--- config.mk ---
export PLATFORM = asap7
export DESIGN_NAME = decoder_syndrome_flat
export DESIGN_NICKNAME = d
export VERILOG_FILES = /design/src/rtl/decoder_pkg.sv /design/src/rtl/decoder_syndrome_if.sv /design/src/rtl/decoder_syn_cell.sv /design/src/rtl/decoder_syndrome.sv /design/src/flat_wrapper.sv
export SDC_FILE = /design/constraint.sdc
export NUM_CORES = 1
export LEC_CHECK = 0
export ABC_AREA = 1
export BUFFER_PORTS_ARGS = -buffer_cell BUFx4_ASAP7_75t_R
export CAP_MARGIN = 10
export CORE_MARGIN = 1
export CORE_UTILIZATION = 55
export CORNER = BC
export DETAILED_ROUTE_END_ITERATION = 8
export PLACE_DENSITY = 0.83
export SYNTH_ARGS = -nofsm -noshare
export SYNTH_HDL_FRONTEND = slang
export SYNTH_HIERARCHICAL = 1
export SYNTH_MINIMUM_KEEP_SIZE = 0
export SYNTH_SLANG_ARGS = --single-unit
--- constraint.sdc ---
# times in ps, capacitances in fF
create_clock -name clk -period 250 [get_ports clk]
set_input_delay 37.5 -clock clk [delete_from_list [all_inputs] [get_ports clk]]
set_output_delay 37.5 -clock clk [all_outputs]
set_load 2 [all_outputs]
--- src/rtl/decoder_pkg.sv ---
// Shared constants, types and GF(2^EGF_DIM) helpers for the RS syndrome decoder.
// Helpers are used to elaborate constant multipliers only.
package decoder_pkg;

    localparam int unsigned EGF_DIM   = 8;
    localparam logic [EGF_DIM:0] EGF_POLY = 9'h11D;
    localparam int unsigned ENC_SYM   = 4;
    localparam int unsigned CW_BEATS  = 8;
    localparam int unsigned PAR_SYM   = 4;
    localparam int unsigned FCR       = 0;

    localparam int unsigned BEAT_W    = ENC_SYM * EGF_DIM;
    localparam int unsigned SYN_W     = PAR_SYM * EGF_DIM;
    localparam int unsigned PAR_BEATS = PAR_SYM / ENC_SYM;
    localparam int unsigned MSG_BEATS = CW_BEATS - PAR_BEATS;
    localparam int unsigned CNT_W     = (CW_BEATS > 1) ? $clog2(CW_BEATS) : 1;
    localparam int unsigned GF_ORDER  = (1 << EGF_DIM) - 1;

    typedef logic [EGF_DIM-1:0] sym_t;
    typedef logic [BEAT_W-1:0]  beat_t;
    typedef logic [SYN_W-1:0]   syn_t;
    typedef logic [CNT_W-1:0]   cnt_t;

    // Shift-and-add product modulo EGF_POLY.
    function automatic sym_t gf_mul(sym_t a, sym_t b);
        sym_t p = '0;
        sym_t x = a;
        for (int i = 0; i < int'(EGF_DIM); i++) begin
            if (b[i]) p = p ^ x;
            x = x[EGF_DIM-1] ? (sym_t'(x << 1) ^ EGF_POLY[EGF_DIM-1:0]) : sym_t'(x << 1);
        end
        return p;
    endfunction

    // alpha^e with alpha = x, exponent reduced modulo the field order.
    function automatic sym_t gf_pow(int e);
        sym_t p = sym_t'(1);
        int   n = e % int'(GF_ORDER);
        if (n < 0) n = n + int'(GF_ORDER);
        for (int i = 0; i < n; i++) p = gf_mul(p, sym_t'(2));
        return p;
    endfunction

endpackage

--- src/rtl/decoder_syndrome_if.sv ---
// Codeword-in / message-out bus of the syndrome decoder.
// DECODER_ERR_CNT_EN adds the err_cnt status signal.
interface decoder_syndrome_if;
    import decoder_pkg::*;

    beat_t       enc_data;
    logic        enc_valid;
    beat_t       dec_data;
    logic        dec_valid;
    logic        dec_last;
    logic        cw_done;
    logic        cw_err;
    syn_t        cw_syn;
`ifdef DECODER_ERR_CNT_EN
    logic [15:0] err_cnt;
`endif

    modport master (
        output enc_data, enc_valid,
        input  dec_data, dec_valid, dec_last, cw_done, cw_err, cw_syn
`ifdef DECODER_ERR_CNT_EN
        , input err_cnt
`endif
    );

    modport slave (
        input  enc_data, enc_valid,
        output dec_data, dec_valid, dec_last, cw_done, cw_err, cw_syn
`ifdef DECODER_ERR_CNT_EN
        , output err_cnt
`endif
    );

endinterface

--- src/rtl/decoder_syn_cell.sv ---
// One Horner syndrome accumulator S_j = c(alpha^R), a whole beat per step.
// syn_next_c is the value including the current beat, used for codeword close-out.
module decoder_syn_cell
    import decoder_pkg::*;
#(
    parameter int unsigned R = 0
) (
    input  logic  clk,
    input  logic  rst,
    input  beat_t beat,
    input  logic  valid,
    input  logic  first,
    output sym_t  syn_next_c
);

    localparam sym_t SHIFT_K = gf_pow(int'(R * ENC_SYM));

    sym_t acc;
    sym_t term_c [ENC_SYM];

    // Symbol 0 sits in the MSBs and carries the highest degree of the beat.
    for (genvar i = 0; i < int'(ENC_SYM); i++) begin : g_tap
        localparam sym_t TAP_K = gf_pow(int'(R * (ENC_SYM - 1 - i)));
        assign term_c[i] = gf_mul(beat[(ENC_SYM-1-i)*EGF_DIM +: EGF_DIM], TAP_K);
    end

    always_comb begin
        sym_t sum;
        sum = first ? '0 : gf_mul(acc, SHIFT_K);
        for (int i = 0; i < int'(ENC_SYM); i++) sum = sum ^ term_c[i];
        syn_next_c = sum;
    end

    always_ff @(posedge clk or posedge rst) begin
        if (rst)        acc <= '0;
        else if (valid) acc <= syn_next_c;
    end

endmodule

--- src/rtl/decoder_syndrome.sv ---
// RS receive front end: counts beats, forwards message beats, drops parity and
// reports per-codeword syndromes. DECODER_ERR_CNT_EN adds a saturating error count.
module decoder_syndrome
    import decoder_pkg::*;
(
    input  logic              clk,
    input  logic              rst,
    decoder_syndrome_if.slave bus
);

    cnt_t cnt;
    logic first_c;
    logic last_c;
    logic msg_c;
    logic msg_last_c;
    logic close_c;
    sym_t syn_next_c [PAR_SYM];
    syn_t syn_all_c;

    assign first_c    = (cnt == '0);
    assign last_c     = (cnt == cnt_t'(CW_BEATS - 1));
    assign msg_c      = (cnt <  cnt_t'(MSG_BEATS));
    assign msg_last_c = (cnt == cnt_t'(MSG_BEATS - 1));
    assign close_c    = bus.enc_valid && last_c;

    for (genvar j = 0; j < int'(PAR_SYM); j++) begin : g_syn
        decoder_syn_cell #(.R(FCR + j)) u_cell (
            .clk        (clk),
            .rst        (rst),
            .beat       (bus.enc_data),
            .valid      (bus.enc_valid),
            .first      (first_c),
            .syn_next_c (syn_next_c[j])
        );
        assign syn_all_c[(PAR_SYM-1-j)*EGF_DIM +: EGF_DIM] = syn_next_c[j];
    end

    // Beat position within the codeword; idle cycles hold it.
    always_ff @(posedge clk or posedge rst) begin
        if (rst)                cnt <= '0;
        else if (bus.enc_valid) cnt <= last_c ? '0 : cnt + cnt_t'(1);
    end

    always_ff @(posedge clk or posedge rst) begin
        if (rst) begin
            bus.dec_data  <= '0;
            bus.dec_valid <= 1'b0;
            bus.dec_last  <= 1'b0;
        end else begin
            bus.dec_valid <= bus.enc_valid && msg_c;
            bus.dec_last  <= bus.enc_valid && msg_last_c;
            if (bus.enc_valid && msg_c) bus.dec_data <= bus.enc_data;
        end
    end

    // Syndromes include the closing beat; held until the next codeword closes.
    always_ff @(posedge clk or posedge rst) begin
        if (rst) begin
            bus.cw_done <= 1'b0;
            bus.cw_err  <= 1'b0;
            bus.cw_syn  <= '0;
        end else begin
            bus.cw_done <= close_c;
            if (close_c) begin
                bus.cw_syn <= syn_all_c;
                bus.cw_err <= |syn_all_c;
            end
        end
    end

`ifdef DECODER_ERR_CNT_EN
    always_ff @(posedge clk or posedge rst) begin
        if (rst) bus.err_cnt <= '0;
        else if (close_c && (|syn_all_c) && (bus.err_cnt != 16'hFFFF))
            bus.err_cnt <= bus.err_cnt + 16'd1;
    end
`endif

endmodule

--- src/flat_wrapper.sv ---
// flat-port wrapper written by rule: the top's interface ports become plain ports
module decoder_syndrome_flat import decoder_pkg::*;
  (clk, rst, bus_enc_data, bus_enc_valid, bus_dec_data, bus_dec_valid, bus_dec_last, bus_cw_done, bus_cw_err, bus_cw_syn);
  decoder_syndrome_if bus_i ();
  input  logic clk;
  input  logic rst;
  input wire logic [$bits(bus_i.enc_data)-1:0] bus_enc_data;
  input wire logic [$bits(bus_i.enc_valid)-1:0] bus_enc_valid;
  output wire logic [$bits(bus_i.dec_data)-1:0] bus_dec_data;
  output wire logic [$bits(bus_i.dec_valid)-1:0] bus_dec_valid;
  output wire logic [$bits(bus_i.dec_last)-1:0] bus_dec_last;
  output wire logic [$bits(bus_i.cw_done)-1:0] bus_cw_done;
  output wire logic [$bits(bus_i.cw_err)-1:0] bus_cw_err;
  output wire logic [$bits(bus_i.cw_syn)-1:0] bus_cw_syn;
  assign bus_i.enc_data = bus_enc_data;
  assign bus_i.enc_valid = bus_enc_valid;
  assign bus_dec_data = bus_i.dec_data;
  assign bus_dec_valid = bus_i.dec_valid;
  assign bus_dec_last = bus_i.dec_last;
  assign bus_cw_done = bus_i.cw_done;
  assign bus_cw_err = bus_i.cw_err;
  assign bus_cw_syn = bus_i.cw_syn;
  decoder_syndrome u_core (.clk(clk), .rst(rst), .bus(bus_i));
endmodule
**Word-level counts from Yosys, hierarchy flattened**

Cells that the tools add are included.

- Logic and storage cells: 111
- Register bits after elaboration: 103
- Output and inout bits: 68
- Input bits: 35

- Equality and inequality tests: 2
- $add $sub $neg: 1
- Reductions and logical operators: 5
- Muxes and demuxes: 35
- Order comparisons: 1
- Bitwise logic cells: 56

Operators with widths:

| cell | count |
|---|---|
| $xor A8 B8 Y8 | 26 |
| $mux W5 | 30 |
| $not A4 Y4 | 30 |
| $mux W8 | 4 |
| $reduce_or A32 Y1 | 1 |
| $eq A3 B3 Y1 const B | 2 |
| $add A3 B1 Y3 const B | 1 |
| $logic_and A1 B1 Y1 | 3 |
| $logic_not A3 Y1 | 1 |
| $lt A3 B3 Y1 const B | 1 |
| $mux W3 | 1 |

**Depth between registers and ports, before layout**

Gate-level depths: netlist of the first run.

- Depth after elaboration: 21
- Gate-level depth with buffers: 17
- Depth with buffers taken out: 16

**Modules after synthesis**

Netlist of the first run, hierarchy kept.

Modules (own cells, without submodules):

| module | area an instance (um^2) | seq. area each (um^2) | instances | cells an instance |
|---|---|---|---|---|
| decoder_syndrome | 47.166 | 26.915 | 1 | 334 |
| decoder_syn_cell at u_core.g_syn[3].u_cell | 26.740 | 3.033 | 1 | 190 |
| decoder_syn_cell at u_core.g_syn[2].u_cell | 23.313 | 3.033 | 1 | 170 |
| decoder_syn_cell at u_core.g_syn[0].u_cell | 18.356 | 3.033 | 1 | 157 |
| decoder_syn_cell at u_core.g_syn[1].u_cell | 16.650 | 3.033 | 1 | 118 |

**Worst setup path before layout of the first run**

OpenSTA, ideal clock, no wires.

- Path type: register -> register
- Start: reg u_core.cnt[0]
- End: reg u_core/bus.cw_err (netlist name)
- Stages on the path, launching flop included: 14
- Period minus slack after synthesis: 288.4 ps
- Path buffers: 1
- Arrival: 273.4 ps
- Data required time: 234.9 ps
- Path slack: -38.4 ps
- Library setup time: 15.1 ps
- Cell sequence: DFFASRHQNx1 > NAND2x1 > NOR2x1 > BUFx2 > INVx1 > AND3x1 > XOR2x2 > XOR2x2 > NOR2x1 > NAND2x1 > NOR2x1 > NAND2x1 > NOR2x1 > AOI21x1

- Longest elaborated chain between the ends: 7
- Elaborated cells on any way between the ends: 24
- Those cells by class: eq/ne (1); mux (4); bitwise (16); reduce/logical (3)

RTL lines:

| element | line | RTL |
|---|---|---|
| start: declaration | decoder_syndrome.sv:11 | `cnt_t cnt;` |
| start signal: assignment | decoder_syndrome.sv:41 | `else if (bus.enc_valid) cnt <= last_c ? '0 : cnt + cnt_t'(1);` |
| $logic_not A3 Y1 | decoder_syndrome.sv:20 | `assign first_c = (cnt == '0);` |
| via u_core.first_c | decoder_syndrome.sv:12 | `logic first_c;` |
| $mux W8 | decoder_syn_cell.sv:29 | `sum = first ? '0 : gf_mul(acc, SHIFT_K);` |
| $xor A8 B8 Y8 (4 in a row) | decoder_syn_cell.sv:30 | `for (int i = 0; i < int'(ENC_SYM); i++) sum = sum ^ term_c[i];` |
| via u_core.syn_all_c[4] | decoder_syndrome.sv:18 | `syn_t syn_all_c;` |
| $reduce_or A32 Y1 | decoder_syndrome.sv:66 | `bus.cw_err <= \|syn_all_c;` |

The timed path passes the listed nets, and every way through them passes these cells.
A chain may end at the register's enable or synchronous reset.

**Worst setup path after layout of the first run**

- Start: reg u_core.g_syn[3].u_cell.acc[7]
- End: reg u_core/bus.cw_err (netlist name)

- Elaborated cells on any way between the ends: 23
- Those cells by class: mux (8); bitwise (14); reduce/logical (1)

RTL lines:

| element | line | RTL |
|---|---|---|
| start: declaration | decoder_syn_cell.sv:18 | `sym_t acc;` |
| start signal: assignment | decoder_syn_cell.sv:36 | `else if (valid) acc <= syn_next_c;` |
| $mux W5 * | decoder_pkg.sv:30 | `x = x[EGF_DIM-1] ? (sym_t'(x << 1) ^ EGF_POLY[EGF_DIM-1:0]) : sym_t'(x << 1);` |
| $mux W5 or $not A4 Y4 (tied branches) | -- |  |
| $not A4 Y4 (no source line) or $mux W5 (tied branches) | -- |  |
| $mux W5 or $not A4 Y4 (tied branches) | -- |  |
| $xor A8 B8 Y8 or $mux W5 (tied branches) (2 in a row) | decoder_pkg.sv:29, decoder_pkg.sv:30 |  |
| $xor A8 B8 Y8 * | decoder_pkg.sv:29 | `if (b[i]) p = p ^ x;` |
| $mux W8 * | decoder_syn_cell.sv:29 |  |
| $xor A8 B8 Y8 * (4 in a row) | decoder_syn_cell.sv:30 |  |
| via u_core.syn_all_c[2] | decoder_syndrome.sv:18 |  |
| $reduce_or A32 Y1 * | decoder_syndrome.sv:66 |  |

The timed path passes the listed nets; every way through them passes the cells marked *.

==> impl_metrics.csv, run 1 <==
group,metric,value,unit
status,status,"finished with violations",
status,violations,"setup timing",
sta,hold_viol_final,0,
min_path,min_from,"bus_enc_data[5]",
global_routing,grt_first_pass_wirelength,4610,microns
yosys,yosysWarnings,37,
clocking,cts-root-buf,"BUFx4",
floorplan,chipWidth,17.5,microns
placement,dp_hpwl,2380,microns
critical_path,cp_max_fo,6,
sta,fin_worst_skew,5.01,ps
yosys,syn_avg_cell_area,0.136,sq um
yosys,synth_ff_type,"DFFASRHQNx1",
placement,gp_congestion,0.573,
power_and_ir_drop,p_per_area,50100,nW/um^2
yosys,synth_top_area_share,29.5,%
critical_path,critPathKind,"register to register",
yosys,yosys.cell_types.count,32,
critical_path,cp.required,289,ps
final_layout,num_antenna_cells,0,
sta,rsz0062_at_grt,"yes",
critical_path,critPathLaunchType,"register",
power_and_ir_drop,p_seq_share,14.3,%
yosys,synth-seq-cells,103,
detailed_routing,via_per_inst,6.42,
final_layout,stdcell_area,165,sq um
detailed_routing,wl,2930,microns
clocking,clock_path_buffers,2,
clocking,cts_sinks,103,
min_path,worstHoldPathCells,2,
power_and_ir_drop,p_clk_share,4.3,%
power_and_ir_drop,p_sw,3450,uW
clocking,clk_pin_slew,27,ps
critical_path,cp-end-kind,"register",
critical_path,reg2reg_from,"u_core/g_syn[3].u_cell/acc[7]$_DFFE_PP0P_",
yosys,async_flop_share,100,%
global_routing,grt.overflow.total,0,
global_routing,track_usage,11.9,%
detailed_routing,drtIter0Drc,141,
final_layout,drive_gt1_share,46.8,%
sta,tns,-113,ps
clocking,insertion_delay,52,ps
global_routing,grt_pass1_vias,8978,
power_and_ir_drop,swShare,41.7,%
yosys,synth_area_leaders,"DFFASRHQNx1, XOR2x2, NOR2x1, XNOR2x2, AO21x1",
clocking,cts_max_level,3,
detailed_routing,vias,9240,
floorplan,die_y,17.5,microns
detailed_routing,drt_first_pass_iters,4,
clocking,numCtsBuffers,9,
power_and_ir_drop,p_int,4830,uW
sta,slew_headroom,58.3,%
yosys,yosysMostFrequentCell,"XOR2x2",
power_and_ir_drop,p_comb_share,81.4,%
yosys,yosys-top-cells-count,"XOR2x2, INVx1, DFFASRHQNx1, NOR2x1, AO21x1",
yosys,syn_inst,969,
sta,tightest_slew,134,ps
sta,worst_slack,-37.5,ps
critical_path,ff2ff_setup_slack,-38,ps
min_path,hold_path.class,"input port to register",
yosys,synth_seq_area_share,29.5,%
yosys,syn_area,132,sq um
placement,place_area,162,sq um
floorplan,dieArea,306,sq um
final_layout,final_nets,1356,
sta,setup_viol,7,
power_and_ir_drop,ir_drop,29.3,mV
clocking,cts_tree,"built",
sta,post-route-period-util,115,%
min_path,hold_end,"u_core/bus.dec_data[5]$_DFFE_PP0P_",
sta,finalCriticalPeriod,288,ps
detailed_routing,postRouteAntennaNets,0,
floorplan,io_pins,103,
floorplan,initial_core_util,55.6,%
sta,drv_slew,0,
power_and_ir_drop,p_total,8280,uW
critical_path,timing.rr.end,"u_core/bus.cw_err$_DFFE_PP0P_",
flow_run,cap_violations,0,
sta,max_freq,3480,MHz
floorplan,rows,57,
global_routing,grt_max_degree,67,
detailed_routing,drcViolationCount,0,
power_and_ir_drop,p_leak,0.104,uW
floorplan,core,238,sq um
placement,place.port_buffers,102,
critical_path,arrival,326,ps
critical_path,reg2regPathDepth,17,
yosys,synth_area_leader_cell,"DFFASRHQNx1",
final_layout,areaGrowthSynthToFinish,25.0,%
detailed_routing,routedWlPerCell,2.03,microns
[cell families after synthesis]
| family | Yosys count | share of synthesized area [%] |
|---|---|---|
| AOI/OAI and AO/OA | 160 | 12.3 |
| buffers and inverters | 190 | 8.25 |
| xor gates and xnor gates | 253 | 30.9 |
| DFF | 103 | 29.5 |
| other | 5 | 0.165 |
| and+or+nand+nor | 258 | 18.9 |
[per-stage QoR]
stage	instances	hold WS (ps)	worst slack, ps	utilization (%)
after floorplan	1067	34.8	-24.9	-
after global placement	1418	40.1	-34.8	68.2
after detailed placement	1418	41.1	-38.5	68.2
after CTS	1435	3.26	-37.5	69.3
after global routing	1440	1.12	-47.3	69.5
final	1440	3.33	-37.5	69.5
[cell type report]
type | instances | area (sq um)
inverters | 155 | 7.26
flip-flops and latches | 103 | 39.0
multi-input cells | 672 | 82.5
tie cells | 103 | 4.51
clock inverters | 5 | 0.889
clock buffers | 11 | 1.17
fillers | 1070 | 72.4
repair buffers | 277 | 26.6
well taps | 114 | 3.32
[cell usage in the layout (no fill, tap or decap), types with 22 or more instances in the layout]
cell type	netlist	routed
OAI21x1	39	39
AO21x1	82	82
AND3x1	34	34
NAND2x1	50	48
DFFASRHQNx1	103	103
XNOR2x2	47	47
NOR2x1	91	89
INVx1	137	128
BUFx4	1	111
AND2x2	46	45
INVx2	13	22
BUFx3	6	160
XOR2x2	184	184
AOI21x1	34	34
TIEHIx1	5	103
[worst max-delay path: stages, from the launching register on]
cell and delay [ps]:
DFFASRHQNx1 55, BUFx6f 21, XOR2x2 31, NAND2x2 9
NAND3x1 12, NAND2x1 13, XOR2x1 24, NAND2x2 16
INVx2 6, OAI21x1 9, NAND2x1 9, INVx1 11
NOR2x1 9, NAND2x1 10, NOR2x1 9, NAND2x1 10
NOR2x1 9, AOI21x1 9
[worst max-delay path by stage]
stage / end / depth (start not counted) / start
after detailed placement: u_core/bus.cw_err$_DFFE_PP0P_ / 14 / bus_enc_data[30]
after global routing: u_core/bus.cw_err$_DFFE_PP0P_ / 17 / u_core/g_syn[3].u_cell/acc[7]$_DFFE_PP0P_
after CTS: u_core/bus.cw_err$_DFFE_PP0P_ / 15 / u_core/g_syn[3].u_cell/acc[7]$_DFFE_PP0P_
final: u_core/bus.cw_err$_DFFE_PP0P_ / 17 / u_core/g_syn[3].u_cell/acc[7]$_DFFE_PP0P_
after global placement: u_core/bus.cw_err$_DFFE_PP0P_ / 14 / bus_enc_data[31]
after floorplan: u_core/bus.cw_err$_DFFE_PP0P_ / 16 / u_core/g_syn[3].u_cell/acc[7]$_DFFE_PP0P_
[metal layers]
| metal | up-vias | wire length (microns) | track usage (%) |
|---|---|---|---|
| M1 | 3498 | - | - |
| M2 | 5082 | 1010 | 26.2 |
| M3 | 587 | 1530 | 25.5 |
| M4 | 73 | 315 | 3.55 |
| M5 | 0 | 81 | 2.79 |
| M6 | 0 | 0 | 0 |
| M7 | - | 0 | 0 |
[power groups by stage]
stage,Clock (uW),Sequential (uW),Combinational (uW)
after detailed placement,0,1200,6580
after CTS,356,1180,6670
after global routing,373,1190,6980
after floorplan,0,1180,4760
after global placement,0,1190,6500
final,357,1180,6740
[state kept, by name, summed over array words and instances, names as in the netlist]
| register | count |
|---|---|
| u_core/bus.cw_syn | 32 |
| u_core/bus.dec_data | 32 |
| u_core/g_syn.u_cell/acc | 32 |
| u_core/cnt | 3 |
| u_core/bus.cw_done | 1 |
| u_core/bus.cw_err | 1 |
| u_core/bus.dec_last | 1 |
| u_core/bus.dec_valid | 1 |
[what timing repair did]
action	4_1_cts	5_1_grt
setup endpoints to repair	8	15
gates resized for setup	7	5
pin swaps	10	18
setup buffers	0	9
gates cloned	1	0
hold buffers	0	0
(Power assumes the default switching activity.)
==> run 2: changes to the inputs <==
CORE_UTILIZATION = 61   (was 55)
PLACE_DENSITY = 0.87   (was 0.83)
clock period = 290 ps   (was 250 ps; I/O delays follow)
==> impl_metrics.csv, run 2 (same netlist as run 1, synthesis figures left out) <==
group,metric,value,unit
placement,place_inst,1298,
sta,rsz0062_at_grt,"yes",
flow_run,cap_violations,0,
critical_path,reg2reg_from,"u_core/g_syn[3].u_cell/acc[7]$_DFFE_PP0P_",
floorplan,io_pins,103,
placement,place.port_buffers,102,
global_routing,grt_max_degree,67,
sta,tightest_slew,157,ps
detailed_routing,postRouteAntennaNets,0,
final_layout,final_core_util,71.9,%
clocking,clk_pin_slew,24,ps
detailed_routing,drtIter0Drc,219,
critical_path,reg2regPathDepth,15,
power_and_ir_drop,ir_drop,18.3,mV
detailed_routing,vias,8720,
final_layout,drive_gt1_share,40.9,%
global_routing,track_usage,11.7,%
clocking,cts_max_level,3,
clocking,cts_tree,"built",
final_layout,areaGrowthSynthToFinish,16.5,%
power_and_ir_drop,p_per_area,40400,nW/um^2
sta,slew_headroom,50.9,%
clocking,clock_path_buffers,2,
clocking,cts_sinks,103,
global_routing,grt.overflow.total,0,
global_routing,grt_first_pass_wirelength,4200,microns
floorplan,dieArea,280,sq um
floorplan,rows,54,
sta,post-route-period-util,98.6,%
detailed_routing,wl,2640,microns
critical_path,crit_slowest_cell,"DFFASRHQNx1",
critical_path,timing.rr.end,"u_core/bus.cw_err$_DFFE_PP0P_",
detailed_routing,routedWlPerCell,2.00,microns
detailed_routing,drt_first_pass_iters,4,
final_layout,mostFrequentLayoutCell,"XOR2x2",
sta,finalCriticalPeriod,286,ps
sta,setup_viol,0,
critical_path,slowest_delay,54,ps
final_layout,final-instance-count-excl-fill,1317,
final_layout,largestRegisters,"u_core/bus.cw_syn: 32 flops, u_core/bus.dec_data: 32 flops, u_core/g_syn.u_cell/acc: 32 flops",
placement,gp_congestion,0.570,
sta,fin_worst_skew,3.84,ps
detailed_routing,drcViolationCount,0,
clocking,numCtsBuffers,9,
sta,hold_viol_final,0,
critical_path,arrival,325,ps
critical_path,cp_max_fo,3,
critical_path,critPathKind,"register to register",
detailed_routing,via_per_inst,6.62,
floorplan,die_y,16.7,microns
final_layout,layout_common_cells,"XOR2x2, INVx1, BUFx4, DFFASRHQNx1, TIEHIx1",
sta,drv_slew,0,
power_and_ir_drop,p_leak,0.0950,uW
final_layout,final_nets,1240,
critical_path,cp.required,329,ps
floorplan,core,214,sq um
final_layout,num_antenna_cells,0,
critical_path,ff2ff_setup_slack,4,ps
critical_path,crit_end,"u_core/bus.cw_err$_DFFE_PP0P_",
sta,max_freq,3500,MHz
floorplan,initial_core_util,61.7,%
placement,dp_hpwl,2130,microns
status,status,"finished clean",
critical_path,critPathLaunchType,"register",
clocking,insertion_delay,51,ps
clocking,cts-root-buf,"BUFx4",
global_routing,grt_pass1_vias,8168,
critical_path,startpoint,"u_core/g_syn[3].u_cell/acc[7]$_DFFE_PP0P_",
floorplan,chipWidth,16.7,microns
min_path,hold_path.class,"input port to async pin",
critical_path,cp-end-kind,"register",
critical_path,path_cells,"BUFx3, XOR2x2, XOR2x2, XOR2x2, NOR2x1, OAI21x1, OAI21x1, XOR2x2, INVx1, NOR2x1, NAND2x1, NOR2x1, NAND2x1, NOR2x1, AOI21x1",
sta,whs,9.78,ps
## run 2: worst min path at each step
stage / start / to / slack [ps] / cells after the start
after CTS: rst / u_core/bus.cw_syn[8]$_DFFE_PP0P_ / 8 / 3
final: rst / u_core/bus.cw_syn[9]$_DFFE_PP0P_ / 10 / 3
after global routing: rst / u_core/bus.cw_syn[13]$_DFFE_PP0P_ / 7 / 3
after detailed placement: u_core/bus.cw_syn[26]$_DFFE_PP0P_ / u_core/bus.cw_syn[26]$_DFFE_PP0P_ / 41 / 1
after global placement: u_core/bus.cw_syn[26]$_DFFE_PP0P_ / u_core/bus.cw_syn[26]$_DFFE_PP0P_ / 41 / 1
after floorplan: u_core/bus.cw_syn[26]$_DFFE_PP0P_ / u_core/bus.cw_syn[26]$_DFFE_PP0P_ / 38 / 1
## run 2: per-layer routing
metal	routed length (microns)	share of wire, %	GRT usage (%)	vias to the layer above
M1	-	-	-	3268
M5	44	1.7	1.97	0
M6	0	0	0	0
M2	914	35	26.5	4803
M4	326	12	3.73	53
M3	1350	51	24.7	596
M7	0	0	0	-
## run 2: per-stage QoR
stage                     total power (uW)  area, sq um  setup slack (ps)  TNS, ps
after global routing                  6440          154             -7.38    -7.38
final                                 6230          154              3.96        0
after global placement                5860          152            -0.954   -0.954
after floorplan                       5110          137              1.56        0
after detailed placement              5910          152             -3.28    -3.28
after CTS                             6220          154              2.39        0
## run 2: critical path: cells and delay by family, from the launching register on
family	cells	cell delay, ps
AO/OA/AOI/OAI	3	31
AND/OR/NAND/NOR	6	59
buffers and inverters	2	30
flip-flops	1	53
XOR/XNOR	4	100
## run 2: repair_timing
| item | 4_1_cts | 5_1_grt |
|---|---|---|
| setup buffers | 1 | 2 |
| resized for setup | 2 | 0 |
| hold endpoints to repair | 3 | 0 |
| pin swaps | 0 | 1 |
| endpoints found under the setup margin | 1 | 1 |
| hold buffers | 1 | 0 |
## run 2: layout make-up
class / instances / area (sq um)
fillers: 1005 / 60.1
tie cells: 103 / 4.51
multi-input cells: 671 / 82.1
well taps: 108 / 3.15
flip-flops and latches: 103 / 39.0
clock buffers: 9 / 0.919
clock inverters: 6 / 1.25
inverters: 155 / 7.16
repair buffers: 162 / 15.9
## run 2: power by group
group | internal, uW | total (uW) | switching [uW] | leakage [uW]
combinational | 2520 | 4890 | 2370 | 0.0818
sequential | 874 | 1040 | 163 | 0.0120
clock | 93.4 | 298 | 205 | 0.00118
total | 3490 | 6230 | 2740 | 0.0950
==> run 3: changes to the inputs <==
ABC_AREA = 0   (was 1)
CORE_UTILIZATION = 60   (was 61)
PLACE_DENSITY = 0.86   (was 0.87)
==> impl_metrics.csv, run 3 <==
group,metric,value,unit
status,status,"finished clean",
clocking,insertion_delay,51,ps
critical_path,cp_max_fo,3,
power_and_ir_drop,p_leak,0.0826,uW
clocking,clk_pin_slew,25,ps
critical_path,cp.required,339,ps
critical_path,path_cells,"XNOR2x1, XNOR2x1, XNOR2x1, XNOR2x1, AND2x2, XNOR2x1, OR4x1, OR5x1, OR4x1, OA21x2",
critical_path,critPathKind,"register to register",
global_routing,grt_first_pass_wirelength,3320,microns
clocking,cts_max_level,3,
global_routing,grt_max_degree,54,
critical_path,critPathLaunchType,"register",
detailed_routing,drtIter0Drc,87,
yosys,synth-simple-area-share,12.1,%
global_routing,track_usage,11.4,%
sta,hold_viol_final,0,
sta,setup_viol,0,
final_layout,stdcell_area,129,sq um
sta,max_freq,3550,MHz
floorplan,chipWidth,15.4,microns
placement,gp_congestion,0.586,
power_and_ir_drop,ir_drop,11.4,mV
critical_path,cp-end-kind,"register",
detailed_routing,routedWlPerCell,2.03,microns
yosys,yosysMostFrequentCell,"XNOR2x2",
sta,fin_worst_skew,4.01,ps
yosys,async_flop_share,100,%
yosys,synth_seq_area_share,36.3,%
critical_path,slowest_delay,56,ps
sta,rsz0062_at_grt,"no",
clocking,cts_sinks,103,
clocking,cts_setup_buffers,0,
yosys,synth_ff_type,"DFFASRHQNx1",
floorplan,core,176,sq um
clocking,clock_path_buffers,2,
detailed_routing,vias,6723,
yosys,syn_area,107,sq um
final_layout,areaGrowthSynthToFinish,20.3,%
placement,dp_hpwl,1670,microns
final_layout,layout_common_cells,"BUFx4, XNOR2x2, DFFASRHQNx1, TIEHIx1, INVx1",
sta,slew_headroom,71.2,%
yosys,yosys-top-cells-count,"XNOR2x2, DFFASRHQNx1, INVx1, OA21x2, XNOR2x1",
clocking,numCtsBuffers,9,
detailed_routing,via_per_inst,6.45,
yosys,synth_comb_area_leader,"XOR/XNOR gates",
detailed_routing,wl,2120,microns
final_layout,num_antenna_cells,0,
detailed_routing,postRouteAntennaNets,0,
clocking,cts_tree,"built",
floorplan,io_pins,103,
floorplan,initial_core_util,60.9,%
sta,drv_slew,0,
final_layout,drive_gt1_share,48.2,%
detailed_routing,drt_first_pass_iters,4,
yosys,synth_xor_area_share,34.5,%
critical_path,cp_common_cell,"XNOR2x1",
flow_run,cap_violations,0,
floorplan,die_y,15.4,microns
clocking,cts-root-buf,"BUFx4",
power_and_ir_drop,p_per_area,37300,nW/um^2
final_layout,final_nets,974,
yosys,synth_top_area_share,36.3,%
yosys,synth_area_leaders,"DFFASRHQNx1, XNOR2x2, XNOR2x1, OA21x2, XOR2x2",
final_layout,mostFrequentLayoutCell,"BUFx4",
yosys,synth-seq-cells,103,
critical_path,cp_top_family,"XOR/XNOR gates",
sta,post-route-period-util,97.1,%
floorplan,rows,49,
sta,finalCriticalPeriod,282,ps
placement,place.port_buffers,102,
floorplan,dieArea,237,sq um
detailed_routing,drcViolationCount,0,
critical_path,crit_slowest_cell,"DFFASRHQNx1",
yosys,synth_compound_area_share,10.8,%
critical_path,cp.buffers_inverters,0,
yosys,syn_avg_cell_area,0.153,sq um
critical_path,arrival,330,ps
yosys,syn_inst,701,
sta,tns,0,ps
final_layout,largestRegisters,"u_core/bus.cw_syn: 32 flops, u_core/bus.dec_data: 32 flops, u_core/g_syn.u_cell/acc: 32 flops",
min_path,hold_path.class,"input port to async pin",
yosys,synth_area_leader_cell,"DFFASRHQNx1",
global_routing,grt_pass1_vias,6198,
yosys,yosys.cell_types.count,34,
yosys,yosysWarnings,37,
placement,place_area,127,sq um
global_routing,grt.overflow.total,0,
yosys,synth-adder-area-share,0,%
sta,tightest_slew,92.1,ps
==> run 3: cell count changes after synthesis, sizes merged, moves of 10 or more <==
cell	change
AND3	-30
NAND3	-11
NOR3	-10
NOR2	-86
AO21	-73
OA21	+76
XOR2	-163
OAI21	-29
AOI21	-32
OR2	+43
INV	-61
BUF	-13
XNOR2	+133
AND2	-32
==> run 3: routing by layer <==
layer	track usage [%]	vias to the layer above	routed length (microns)
M5	2.65	0	48
M7	0	-	0
M2	26.0	3754	706
M1	-	2403	-
M3	23.1	518	1070
M4	4.07	48	297
M6	0	0	0
==> run 3: worst paths after layout <==
| kind | from | endpoint | slack, ps | cells after the start |
|---|---|---|---|---|
| hold reg to reg | u_core/bus.cw_syn[17]$_DFFE_PP0P_ | u_core/bus.cw_syn[17]$_DFFE_PP0P_ | 48 | 2 |
| setup reg to reg | u_core/g_syn[3].u_cell/acc[0]$_DFFE_PP0P_ | u_core/bus.cw_err$_DFFE_PP0P_ | 8 | 10 |
| min in group clk | bus_enc_valid | u_core/bus.dec_last$_DFF_PP0_ | 21 | 2 |
| max in group asynchronous | rst | u_core/bus.dec_data[20]$_DFFE_PP0P_ | 203 | 3 |
| hold / removal | rst | u_core/g_syn[3].u_cell/acc[3]$_DFFE_PP0P_ | 9 | 2 |
| setup / recovery | u_core/g_syn[3].u_cell/acc[0]$_DFFE_PP0P_ | u_core/bus.cw_err$_DFFE_PP0P_ | 8 | 10 |
==> run 3: what timing repair did <==
action,in CTS,in global routing
gates resized for setup,0,1
endpoints found under the setup margin,0,1
hold buffers,0,0
==> run 3: cell type report <==
class                           instances  area (sq um)
Multi-Input combinational cell        477          61.7
Fill cell                             812          47.2
Sequential cell                       103          39.0
Timing Repair Buffer                  151          14.9
Tie cell                              103          4.51
Inverter                               94          4.13
Tap cell                               98          2.86
Clock buffer                           11          1.39
Clock inverter                          5         0.758
==> run 3: metrics by stage <==
stage,worst slack [ps],power [uW],hold slack [ps],cells,util (%)
4_1_cts,8.34,4820,7.15,1042,73.2
3_5_place_dp,2.08,4480,47.9,1026,72.0
2_1_floorplan,9.92,3840,40.8,799,-
6_report,8.31,4820,8.79,1042,73.3
5_1_grt,1.58,4960,5.67,1042,73.3
3_3_place_gp,2.35,4440,48.2,1026,72.0
==> run 3: logic make-up (layout without fill, tap and decap cells) <==
kind of cell | Yosys count | in the layout
XOR/XNOR | 223 | 223
other | 5 | 103
flip-flops | 103 | 103
AO/OA/AOI/OAI | 111 | 111
AND/OR/NAND/NOR | 143 | 143
buffers and inverters | 116 | 261
==> run 3: power breakdown <==
group | switching [uW] | total (uW) | internal [uW] | leakage (uW)
Clock | 200 | 338 | 137 | 0.00158
Combinational | 1350 | 3400 | 2050 | 0.0685
Sequential | 187 | 1080 | 893 | 0.0125
Total | 1740 | 4820 | 3080 | 0.0826
==> run 3: worst reg2reg max path, delay by kind of cell (launching register included) <==
| family | cells | stage delay [ps] |
|---|---|---|
| AO/OA/AOI/OAI | 1 | 17 |
| XOR/XNOR | 5 | 108 |
| flip-flops | 1 | 56 |
| AND/OR/NAND/NOR | 4 | 98 |
